$ cat config.mk
export PLATFORM = asap7
export DESIGN_NAME = if_fetch
export DESIGN_NICKNAME = d
export VERILOG_FILES = /design/src/rtl/if_fetch.sv
export SDC_FILE = /design/constraint.sdc
export NUM_CORES = 1
export LEC_CHECK = 0
export ABC_AREA = 1
export BUFFER_PORTS_ARGS = -buffer_cell BUFx2_ASAP7_75t_R
export CORE_MARGIN = 2.5
export CORE_UTILIZATION = 55
export CORNER = WC
export CTS_CLUSTER_DIAMETER = 20
export DETAILED_ROUTE_END_ITERATION = 8
export PLACE_DENSITY = 0.74
export SLEW_MARGIN = 20
export SYNTH_ARGS = -nofsm -noshare
export SYNTH_HDL_FRONTEND = slang
export SYNTH_SLANG_ARGS = --single-unit
$ cat constraint.sdc
# times in ps, capacitances in fF
create_clock -name clock -period 1220 [get_ports clock]
set_clock_uncertainty 10 [all_clocks]
set_input_delay 61 -clock clock [delete_from_list [all_inputs] [get_ports clock]]
set_output_delay 61 -clock clock [all_outputs]
set_load 1 [all_outputs]
$ cat src/rtl/if_fetch.sv
// Instruction-fetch stage: owns the PC, issues in-order imem requests and
// buffers returned words in a small tagged prefetch queue feeding IF/ID.
module if_fetch #(
    parameter logic [31:0] RESET_PC  = 32'h0000_0000,
    parameter int unsigned QDEPTH    = 2,
    parameter logic [31:0] NOP_INSTR = 32'h0000_0013
) (
    input  logic        clock,
    input  logic        reset,
    input  logic        stall,
    input  logic        redirect,
    input  logic [31:0] redirect_pc,
    output logic        imem_req,
    output logic [31:0] imem_addr,
    input  logic        imem_gnt,
    input  logic        imem_rvalid,
    input  logic [31:0] imem_rdata,
    output logic [31:0] instr,
    output logic [31:0] npc,
    output logic        valid
);

    localparam int unsigned PW = (QDEPTH > 1) ? $clog2(QDEPTH) : 1;
    localparam int unsigned CW = PW + 1;
    localparam int unsigned SW = CW + 1;

    typedef enum logic [1:0] {
        BOOT  = 2'd0,
        FETCH = 2'd1,
        FLUSH = 2'd2
    } state_t;

    typedef struct packed {
        logic [31:0] instr;
        logic [31:0] pc;
    } entry_t;

    state_t        state;
    state_t        state_nxt;
    logic [31:0]   pc;
    logic [31:0]   rsp_pc;
    logic [31:0]   redirect_target;
    entry_t        q_mem [QDEPTH];
    logic [PW-1:0] head;
    logic [PW-1:0] tail;
    logic [CW-1:0] count;
    logic [CW-1:0] outstanding;
    logic [CW-1:0] discard;
    logic [CW-1:0] stale_left;
    logic [CW-1:0] discard_left;
    logic          q_valid;
    logic          pop;
    logic          credit_ok;
    logic          gnt;
    logic          rsp;
    logic          push;
    logic          unused_rpc;

    assign redirect_target = {redirect_pc[31:2], 2'b00};
    assign unused_rpc      = ^redirect_pc[1:0];

    // Handshake qualifiers; a response with nothing outstanding is ignored.
    assign q_valid      = (count != '0);
    assign pop          = q_valid & ~stall & ~redirect;
    assign credit_ok    = (SW'(count) - SW'(pop) + SW'(outstanding)) < SW'(QDEPTH);
    assign gnt          = imem_req & imem_gnt;
    assign rsp          = imem_rvalid & (outstanding != '0);
    assign push         = rsp & (state == FETCH) & ~redirect;
    assign stale_left   = outstanding - CW'(rsp);
    assign discard_left = discard - CW'(rsp & (discard != '0));

    always_ff @(posedge clock or negedge reset) begin
        if (!reset) begin
            state <= BOOT;
        end else begin
            state <= state_nxt;
        end
    end

    always_comb begin
        state_nxt = state;
        case (state)
            BOOT:    state_nxt = FETCH;
            FETCH:   if (redirect && (stale_left != '0)) state_nxt = FLUSH;
            FLUSH:   if (discard_left == '0) state_nxt = FETCH;
            default: state_nxt = BOOT;
        endcase
    end

    always_comb begin
        imem_req  = (state == FETCH) & credit_ok & ~redirect;
        imem_addr = pc;
        valid     = q_valid;
        instr     = NOP_INSTR;
        npc       = '0;
        if (q_valid) begin
            instr = q_mem[head].instr;
            npc   = q_mem[head].pc + 32'd4;
        end
    end

    // PC, response tag, in-flight counters and the prefetch queue.
    always_ff @(posedge clock or negedge reset) begin
        if (!reset) begin
            pc          <= RESET_PC;
            rsp_pc      <= RESET_PC;
            outstanding <= '0;
            discard     <= '0;
            head        <= '0;
            tail        <= '0;
            count       <= '0;
            for (int i = 0; i < int'(QDEPTH); i++) begin
                q_mem[i] <= '0;
            end
        end else begin
            outstanding <= outstanding + CW'(gnt) - CW'(rsp);
            if (redirect) begin
                pc     <= redirect_target;
                rsp_pc <= redirect_target;
                head   <= '0;
                tail   <= '0;
                count  <= '0;
            end else begin
                if (gnt) begin
                    pc <= pc + 32'd4;
                end
                if (push) begin
                    q_mem[tail] <= {imem_rdata, rsp_pc};
                    tail        <= tail + PW'(1);
                    rsp_pc      <= rsp_pc + 32'd4;
                end
                if (pop) begin
                    head <= head + PW'(1);
                end
                count <= count + CW'(push) - CW'(pop);
            end
            // Responses still owed to the old stream are counted down in FLUSH.
            if ((state == FETCH) && redirect) begin
                discard <= stale_left;
            end else if (state == FLUSH) begin
                discard <= discard_left;
            end
        end
    end

endmodule

==> results of run 1 <==
==> path summary, 6_finish.rpt <==
kind / endpoint / slack (ps) / cells after the start
worst max-delay path: npc[22] / 412 / 12
worst min-delay path: imem_addr[10]$_DFFE_PN0P_ / 7 / 6
worst max register to register: imem_addr[4]$_DFFE_PN0P_ / 497 / 11
worst min register to register: q_mem[75]$_DFFE_PN0P_ / 73 / 1
max in group asynchronous: imem_addr[3]$_DFFE_PN0P_ / 1037 / 7
min in group asynchronous: q_mem[66]$_DFFE_PN0P_ / 20 / 5
==> state kept, by name (all words and copies together), names as in the netlist <==
signal / flops
rsp_pc: 30
count: 2
q_mem: 124
imem_addr: 30
tail: 1
outstanding: 2
discard: 2
head: 1
state: 2
==> final cells by class <==
class / instances / area, um^2 / area share [%]
clock inverters: 13 / 2.960 / 1.309
clock buffers: 19 / 3.645 / 1.612
repair buffers: 347 / 26.08 / 11.54
flip-flops and latches: 194 / 73.54 / 32.53
well taps: 134 / 3.907 / 1.728
inverters: 140 / 6.430 / 2.844
tie cells: 198 / 8.661 / 3.830
multi-input cells: 1038 / 100.9 / 44.62
==> layer usage <==
metal  part of all wire, %  up-vias
M4                      11      114
M6                       0        0
M2                      36     7814
M3                      50      953
M5                     2.3        0
M7                       0        -
M1                       -     5456
==> synth_stat cells, types with 2 or more instances <==
library cell	count	area [um^2]
AOI21x1	89	10.38
AND4x1	7	0.7144
BUFx2	56	4.082
INVx2	19	1.108
OA211x2	7	0.8165
AND2x2	83	7.261
OA21x2	81	8.267
NOR2x2	2	0.2916
NAND2x2	19	2.770
AO21x1	167	14.61
OAI22x1	2	0.2916
NAND3x1	19	3.047
BUFx3	12	1.050
AND3x1	65	5.686
NAND2x1	199	17.41
XOR2x2	12	1.925
INVx1	121	5.293
BUFx4f	2	0.2333
NOR2x1	196	17.15
OAI21x1	47	5.482
BUFx6f	6	0.8748
NOR3x1	6	0.9623
AO221x1	2	0.2916
DFFASRHQNx1	194	73.54
OR3x1	13	1.137
OR2x2	13	1.137
OR4x1	5	0.5103
==> tightest hold or removal path: stages <==
cell and delay (ps):
BUFx2 23, BUFx2 26, INVx1 24, OAI21x1 19
OAI21x1 10, NAND2x1 11
==> cells by family (layout without fill, tap and decap cells) <==
kind of cell | Yosys count | after routing | share of synthesized area (%)
and+or+nand+nor | 629 | 629 | 31.22
DFF | 194 | 194 | 39.24
other | 2 | 198 | 0.04668
AOI/OAI and AO/OA | 397 | 397 | 21.58
xor gates and xnor gates | 12 | 12 | 1.027
buffers and inverters | 217 | 519 | 6.885
==> per-stage QoR <==
stage	hold slack, ps	cells
2_1_floorplan	22.75	1647
3_3_place_gp	71.72	1880
3_5_place_dp	72.99	1882
4_1_cts	0.008590	2035
5_1_grt	0.02721	2083
6_report	7.108	2083
==> report_power, final <==
part           total (uW)  switching (uW)  internal, uW
registers             247            41.4           205
clock network         118            62.2          55.3
logic                 295             151           142
==> results.py, run 1 <==
metrics = {
    "route": {
        "wl_m4_um": 511,
        "detail_route.wl_per_cell_um": 2.156,
        "route.m3.wl_mm": 2.267,
        "num_vias": 14340,
        "ant_nets": 0,
        "firstDrtPassIters": 4,
        "viasPerCell": 6.883,
        "drt_iter0_markers": 282,
        "m2_length_mm": 1.606,
        "wl_mm": 4.490,
        "remaining_drc_errors": 0,
    },
    "critical_path": {
        "worstPathRequired_ps": 1149,
        "critPathMaxFanout": 74,
        "r2r_start": "count[0]$_DFF_PN0_",
        "cp_slowest_cell": "BUFx6f",
        "critPathBufInv": 3,
        "path_delay_family": "simple AND/OR/NAND/NOR gates",
        "end_kind": "primary output",
        "cp-start-kind": "flop",
        "crit_type": "reg2out",
        "critPathLaunch": "head$_DFFE_PN0P_",
        "crit_chain": "BUFx6f, NAND2x1, OA21x2, AND2x4, NAND2x2, NOR2x2, NAND2x2, INVx2, NAND2x1, AND2x2, AND2x2, BUFx2",
        "critical_path.max_stage_delay_ps": 107,
        "cp.arrival_ps": 737,
    },
    "sta": {
        "slew-limit-headroom_pct": 22.04,
        "tightestPinTransition_ps": 249.5,
        "setup_viol": 0,
        "finalCritPeriodShare_pct": 66.21,
        "setup_tns_ps": 0,
        "hold_viol_final": 0,
        "max_freq_mhz": 1238,
        "drv_slew": 0,
        "grt_setup_unrepaired": "no",
        "period_minus_slack_ps": 807.7,
        "fin_ws_ps": 412.3,
    },
    "clock_tree": {
        "clockRootBuffer": "BUFx4",
        "clock_latency_ps": 133,
        "ctsHtreeMaxLevel": 4,
        "numCtsBuffers": 17,
        "clockBufferDepth": 2,
        "cts_setup_buffers": 0,
        "postCtsHoldBufs": 121,
        "path_clk_slew_ps": 30,
        "cts_tree": "done",
        "clock_sinks": 194,
    },
    "die": {
        "start_util_pct": 56.26,
        "die_width_um": 23.46,
        "rows": 67,
        "dieHeight_um": 23.46,
        "die-area_um2": 550.3,
        "core_area_um2": 333.1,
        "ios": 168,
    },
    "place": {
        "hpwl_mm": 3.250,
        "pre_cts_slack_ps": 447.5,
        "port_buffers": 161,
        "globalplace.congestion": 0.5801,
        "dpl_cell_area_um2": 206.8,
    },
    "global_route": {
        "grt-busiest-layer": "M2",
        "grt_use_m2_pct": 21.55,
        "grtUsagem3_pct": 19.69,
        "gr-usage-m4_pct": 3.266,
        "grt.overflow.total": 0,
        "gr-usage-all-layers_pct": 9.520,
        "grt_pass1_vias": 12680,
        "grt_max_degree": 87,
        "grt_pass1_wl_mm": 6.858,
    },
    "synth": {
        "yosysSeqAreaShare_pct": 39.24,
        "synthArstFlopShare_pct": 100.0,
        "synth_area_per_cell_um2": 0.1292,
        "synth_area_um2": 187.4,
        "synth_warnings": 1,
        "netlist_instances": 1451,
        "synthDistinctLibCells": 34,
        "ys_ff_latch": 194,
        "synth_ff_type": "DFFASRHQNx1",
    },
    "cells_and_area": {
        "fillers": 1824,
        "final_common_cell": "BUFx2",
        "diodes": 0,
        "area_growth_pct": 20.65,
        "fin_util_pct": 67.88,
        "post_route_cells_drive_above_1_share_pct": 31.71,
        "nets": 2006,
        "fin_area_um2": 226.1,
        "mostFrequentLayoutCells": "BUFx2 (334), NAND2x1 (199), NOR2x1 (196)",
    },
    "min_path": {
        "hold_path.class": "in2reg",
        "min_from": "redirect_pc[10]",
    },
    "job": {
        "cap_violations": 0,
    },
    "power_and_ir_drop": {
        "power.total_uw": 659.4,
        "powerDensity_mw_per_mm2": 2916,
        "peakVddDrop_v": 0.001142,
        "p_leak_uw": 2.229,
    },
    "run_status": {
        "status": "finished clean",
    },
}
Power figures use the tool's default switching activity.
==> inputs of run 2 (changes only) <==
clock period = 780 ps   (was 1220 ps; I/O delays follow)
==> run 2 against run 1 <==
Net effect: design area is 1.6% higher; combinational power is 62% higher; largest power group unchanged; clock power is 55% higher; first-iteration DRC count is 34% higher; highest routed layer unchanged; worst setup slack worse by 370 ps; final cell count is 2.0% higher; flip-flop and latch count stayed put; register-to-register slack worse by 360 ps; count of clock-buffer cells in the layout is 1 lower; global-route usage is 0.18 points higher; die area stayed put.
==> results.py, run 2 (synthesis gave the netlist of run 1 again) <==
metrics = {
    "run_status": {
        "status": "finished clean",
    },
    "die": {
        "ios": 168,
        "start_util_pct": 56.26,
        "core_area_um2": 333.1,
        "dieHeight_um": 23.46,
        "die-area_um2": 550.3,
        "die_width_um": 23.46,
        "rows": 67,
    },
    "cells_and_area": {
        "mostFrequentLayoutCells": "BUFx2 (373), NAND2x1 (199), NOR2x1 (196)",
        "area_growth_pct": 22.59,
        "nets": 2049,
        "final_common_cell": "BUFx2",
        "largest_reg_flops": 124,
        "post_route_cells_drive_above_1_share_pct": 33.15,
        "diodes": 0,
        "fillers": 1785,
        "regArea_um2": 73.54,
        "multi_input_area_um2": 100.9,
        "top_register": "q_mem",
    },
    "sta": {
        "fin_ws_ps": 43.70,
        "drv_slew": 0,
        "hold_viol_final": 0,
        "setup_tns_ps": 0,
        "grt_setup_unrepaired": "no",
        "max_freq_mhz": 1358,
        "finalCritPeriodShare_pct": 94.40,
        "period_minus_slack_ps": 736.3,
        "tightestPinTransition_ps": 217.7,
        "setup_viol": 0,
        "slew-limit-headroom_pct": 31.98,
    },
    "clock_tree": {
        "path_clk_slew_ps": 31,
        "ctsHtreeMaxLevel": 4,
        "clockBufferDepth": 2,
        "clock_sinks": 194,
        "cts_tree": "done",
        "clockRootBuffer": "BUFx4",
        "numCtsBuffers": 17,
        "clock_latency_ps": 132,
    },
    "job": {
        "cap_violations": 0,
    },
    "route": {
        "drt_iter0_markers": 377,
        "detail_route.wl_per_cell_um": 2.136,
        "viasPerCell": 6.832,
        "firstDrtPassIters": 4,
        "wl_mm": 4.538,
        "ant_nets": 0,
        "num_vias": 14520,
        "remaining_drc_errors": 0,
    },
    "min_path": {
        "hold_path.class": "in2reg",
    },
    "global_route": {
        "grt_pass1_wl_mm": 7.003,
        "grt_max_degree": 81,
        "grt.overflow.total": 0,
        "grt_pass1_vias": 13090,
        "gr-usage-all-layers_pct": 9.704,
    },
    "critical_path": {
        "crit_type": "reg2out",
        "cp-start-kind": "flop",
        "end_kind": "primary output",
        "critPathMaxFanout": 20,
        "worstPathRequired_ps": 731,
        "cp.arrival_ps": 687,
    },
    "power_and_ir_drop": {
        "peakVddDrop_v": 0.001762,
        "powerDensity_mw_per_mm2": 4558,
        "p_leak_uw": 2.310,
    },
    "place": {
        "hpwl_mm": 3.199,
        "port_buffers": 161,
        "pre_cts_slack_ps": 141.2,
        "globalplace.congestion": 0.5837,
    },
}
run 2: timing repair:
action	4_1_cts	5_1_grt
gates cloned	0	1
endpoints found under the hold margin	181	16
hold buffers	202	2
setup endpoints to repair	1	6
pin swaps	0	1
setup buffers	0	5
run 2: routing by layer:
layer | vias up | track usage, % | wire length [um]
M1 | 5541 | - | -
M2 | 7961 | 21.68 | 1588
M3 | 913 | 20.32 | 2305
M4 | 103 | 3.259 | 536
M5 | 0 | 1.787 | 107
M6 | 0 | 0 | 0
M7 | - | 0 | 0
run 2: per-stage QoR:
step	power (uW)	area, um^2	util, %	hold slack, ps	std cells
after floorplan	751.4	196.0	-	0.7522	1647
after global placement	821.1	207.0	62.15	45.44	1882
after detailed placement	826.0	207.0	62.15	45.64	1882
after CTS	1042	228.0	68.45	0.3239	2115
after global routing	1086	229.8	68.97	0.6323	2125
final	1047	229.8	68.97	2.677	2125
run 2: path summary, 6_finish.rpt:
path,from,endpoint,slack [ps],depth (start not counted)
min in group asynchronous,reset,q_mem[42]$_DFFE_PN0P_,17,6
hold reg to reg,q_mem[75]$_DFFE_PN0P_,q_mem[75]$_DFFE_PN0P_,72,1
setup reg to reg,outstanding[0]$_DFF_PN0_,q_mem[41]$_DFFE_PN0P_,133,7
max in group asynchronous,reset,count[1]$_DFF_PN0_,592,8
hold / removal,imem_rvalid,state[0]$_DFFE_PN0P_,3,6
setup / recovery,head$_DFFE_PN0P_,npc[22],44,12
run 2: cell type report:
cell class / count / share of cell area [%]
repair buffers: 390 / 13.14
flip-flops and latches: 194 / 32.01
inverters: 140 / 2.805
clock buffers: 18 / 1.555
tie cells: 198 / 3.770
multi-input cells: 1038 / 43.91
clock inverters: 13 / 1.111
well taps: 134 / 1.701
run 2: power breakdown:
group	switching (uW)	internal, uW
Combinational	241	235
Sequential	64.9	321
Clock	97.2	85.7
run 2: worst max-delay path, cell delays in order (launching register included):
cell and delay [ps]:
DFFASRHQNx1 124, INVx3 66, OR2x2 51, NAND2x1 25, AND2x2 44, NAND2x1 24
NOR2x1 28, NAND2x2 31, INVx2 34, NAND2x1 31, AND2x2 34, AND2x2 28
BUFx2 28
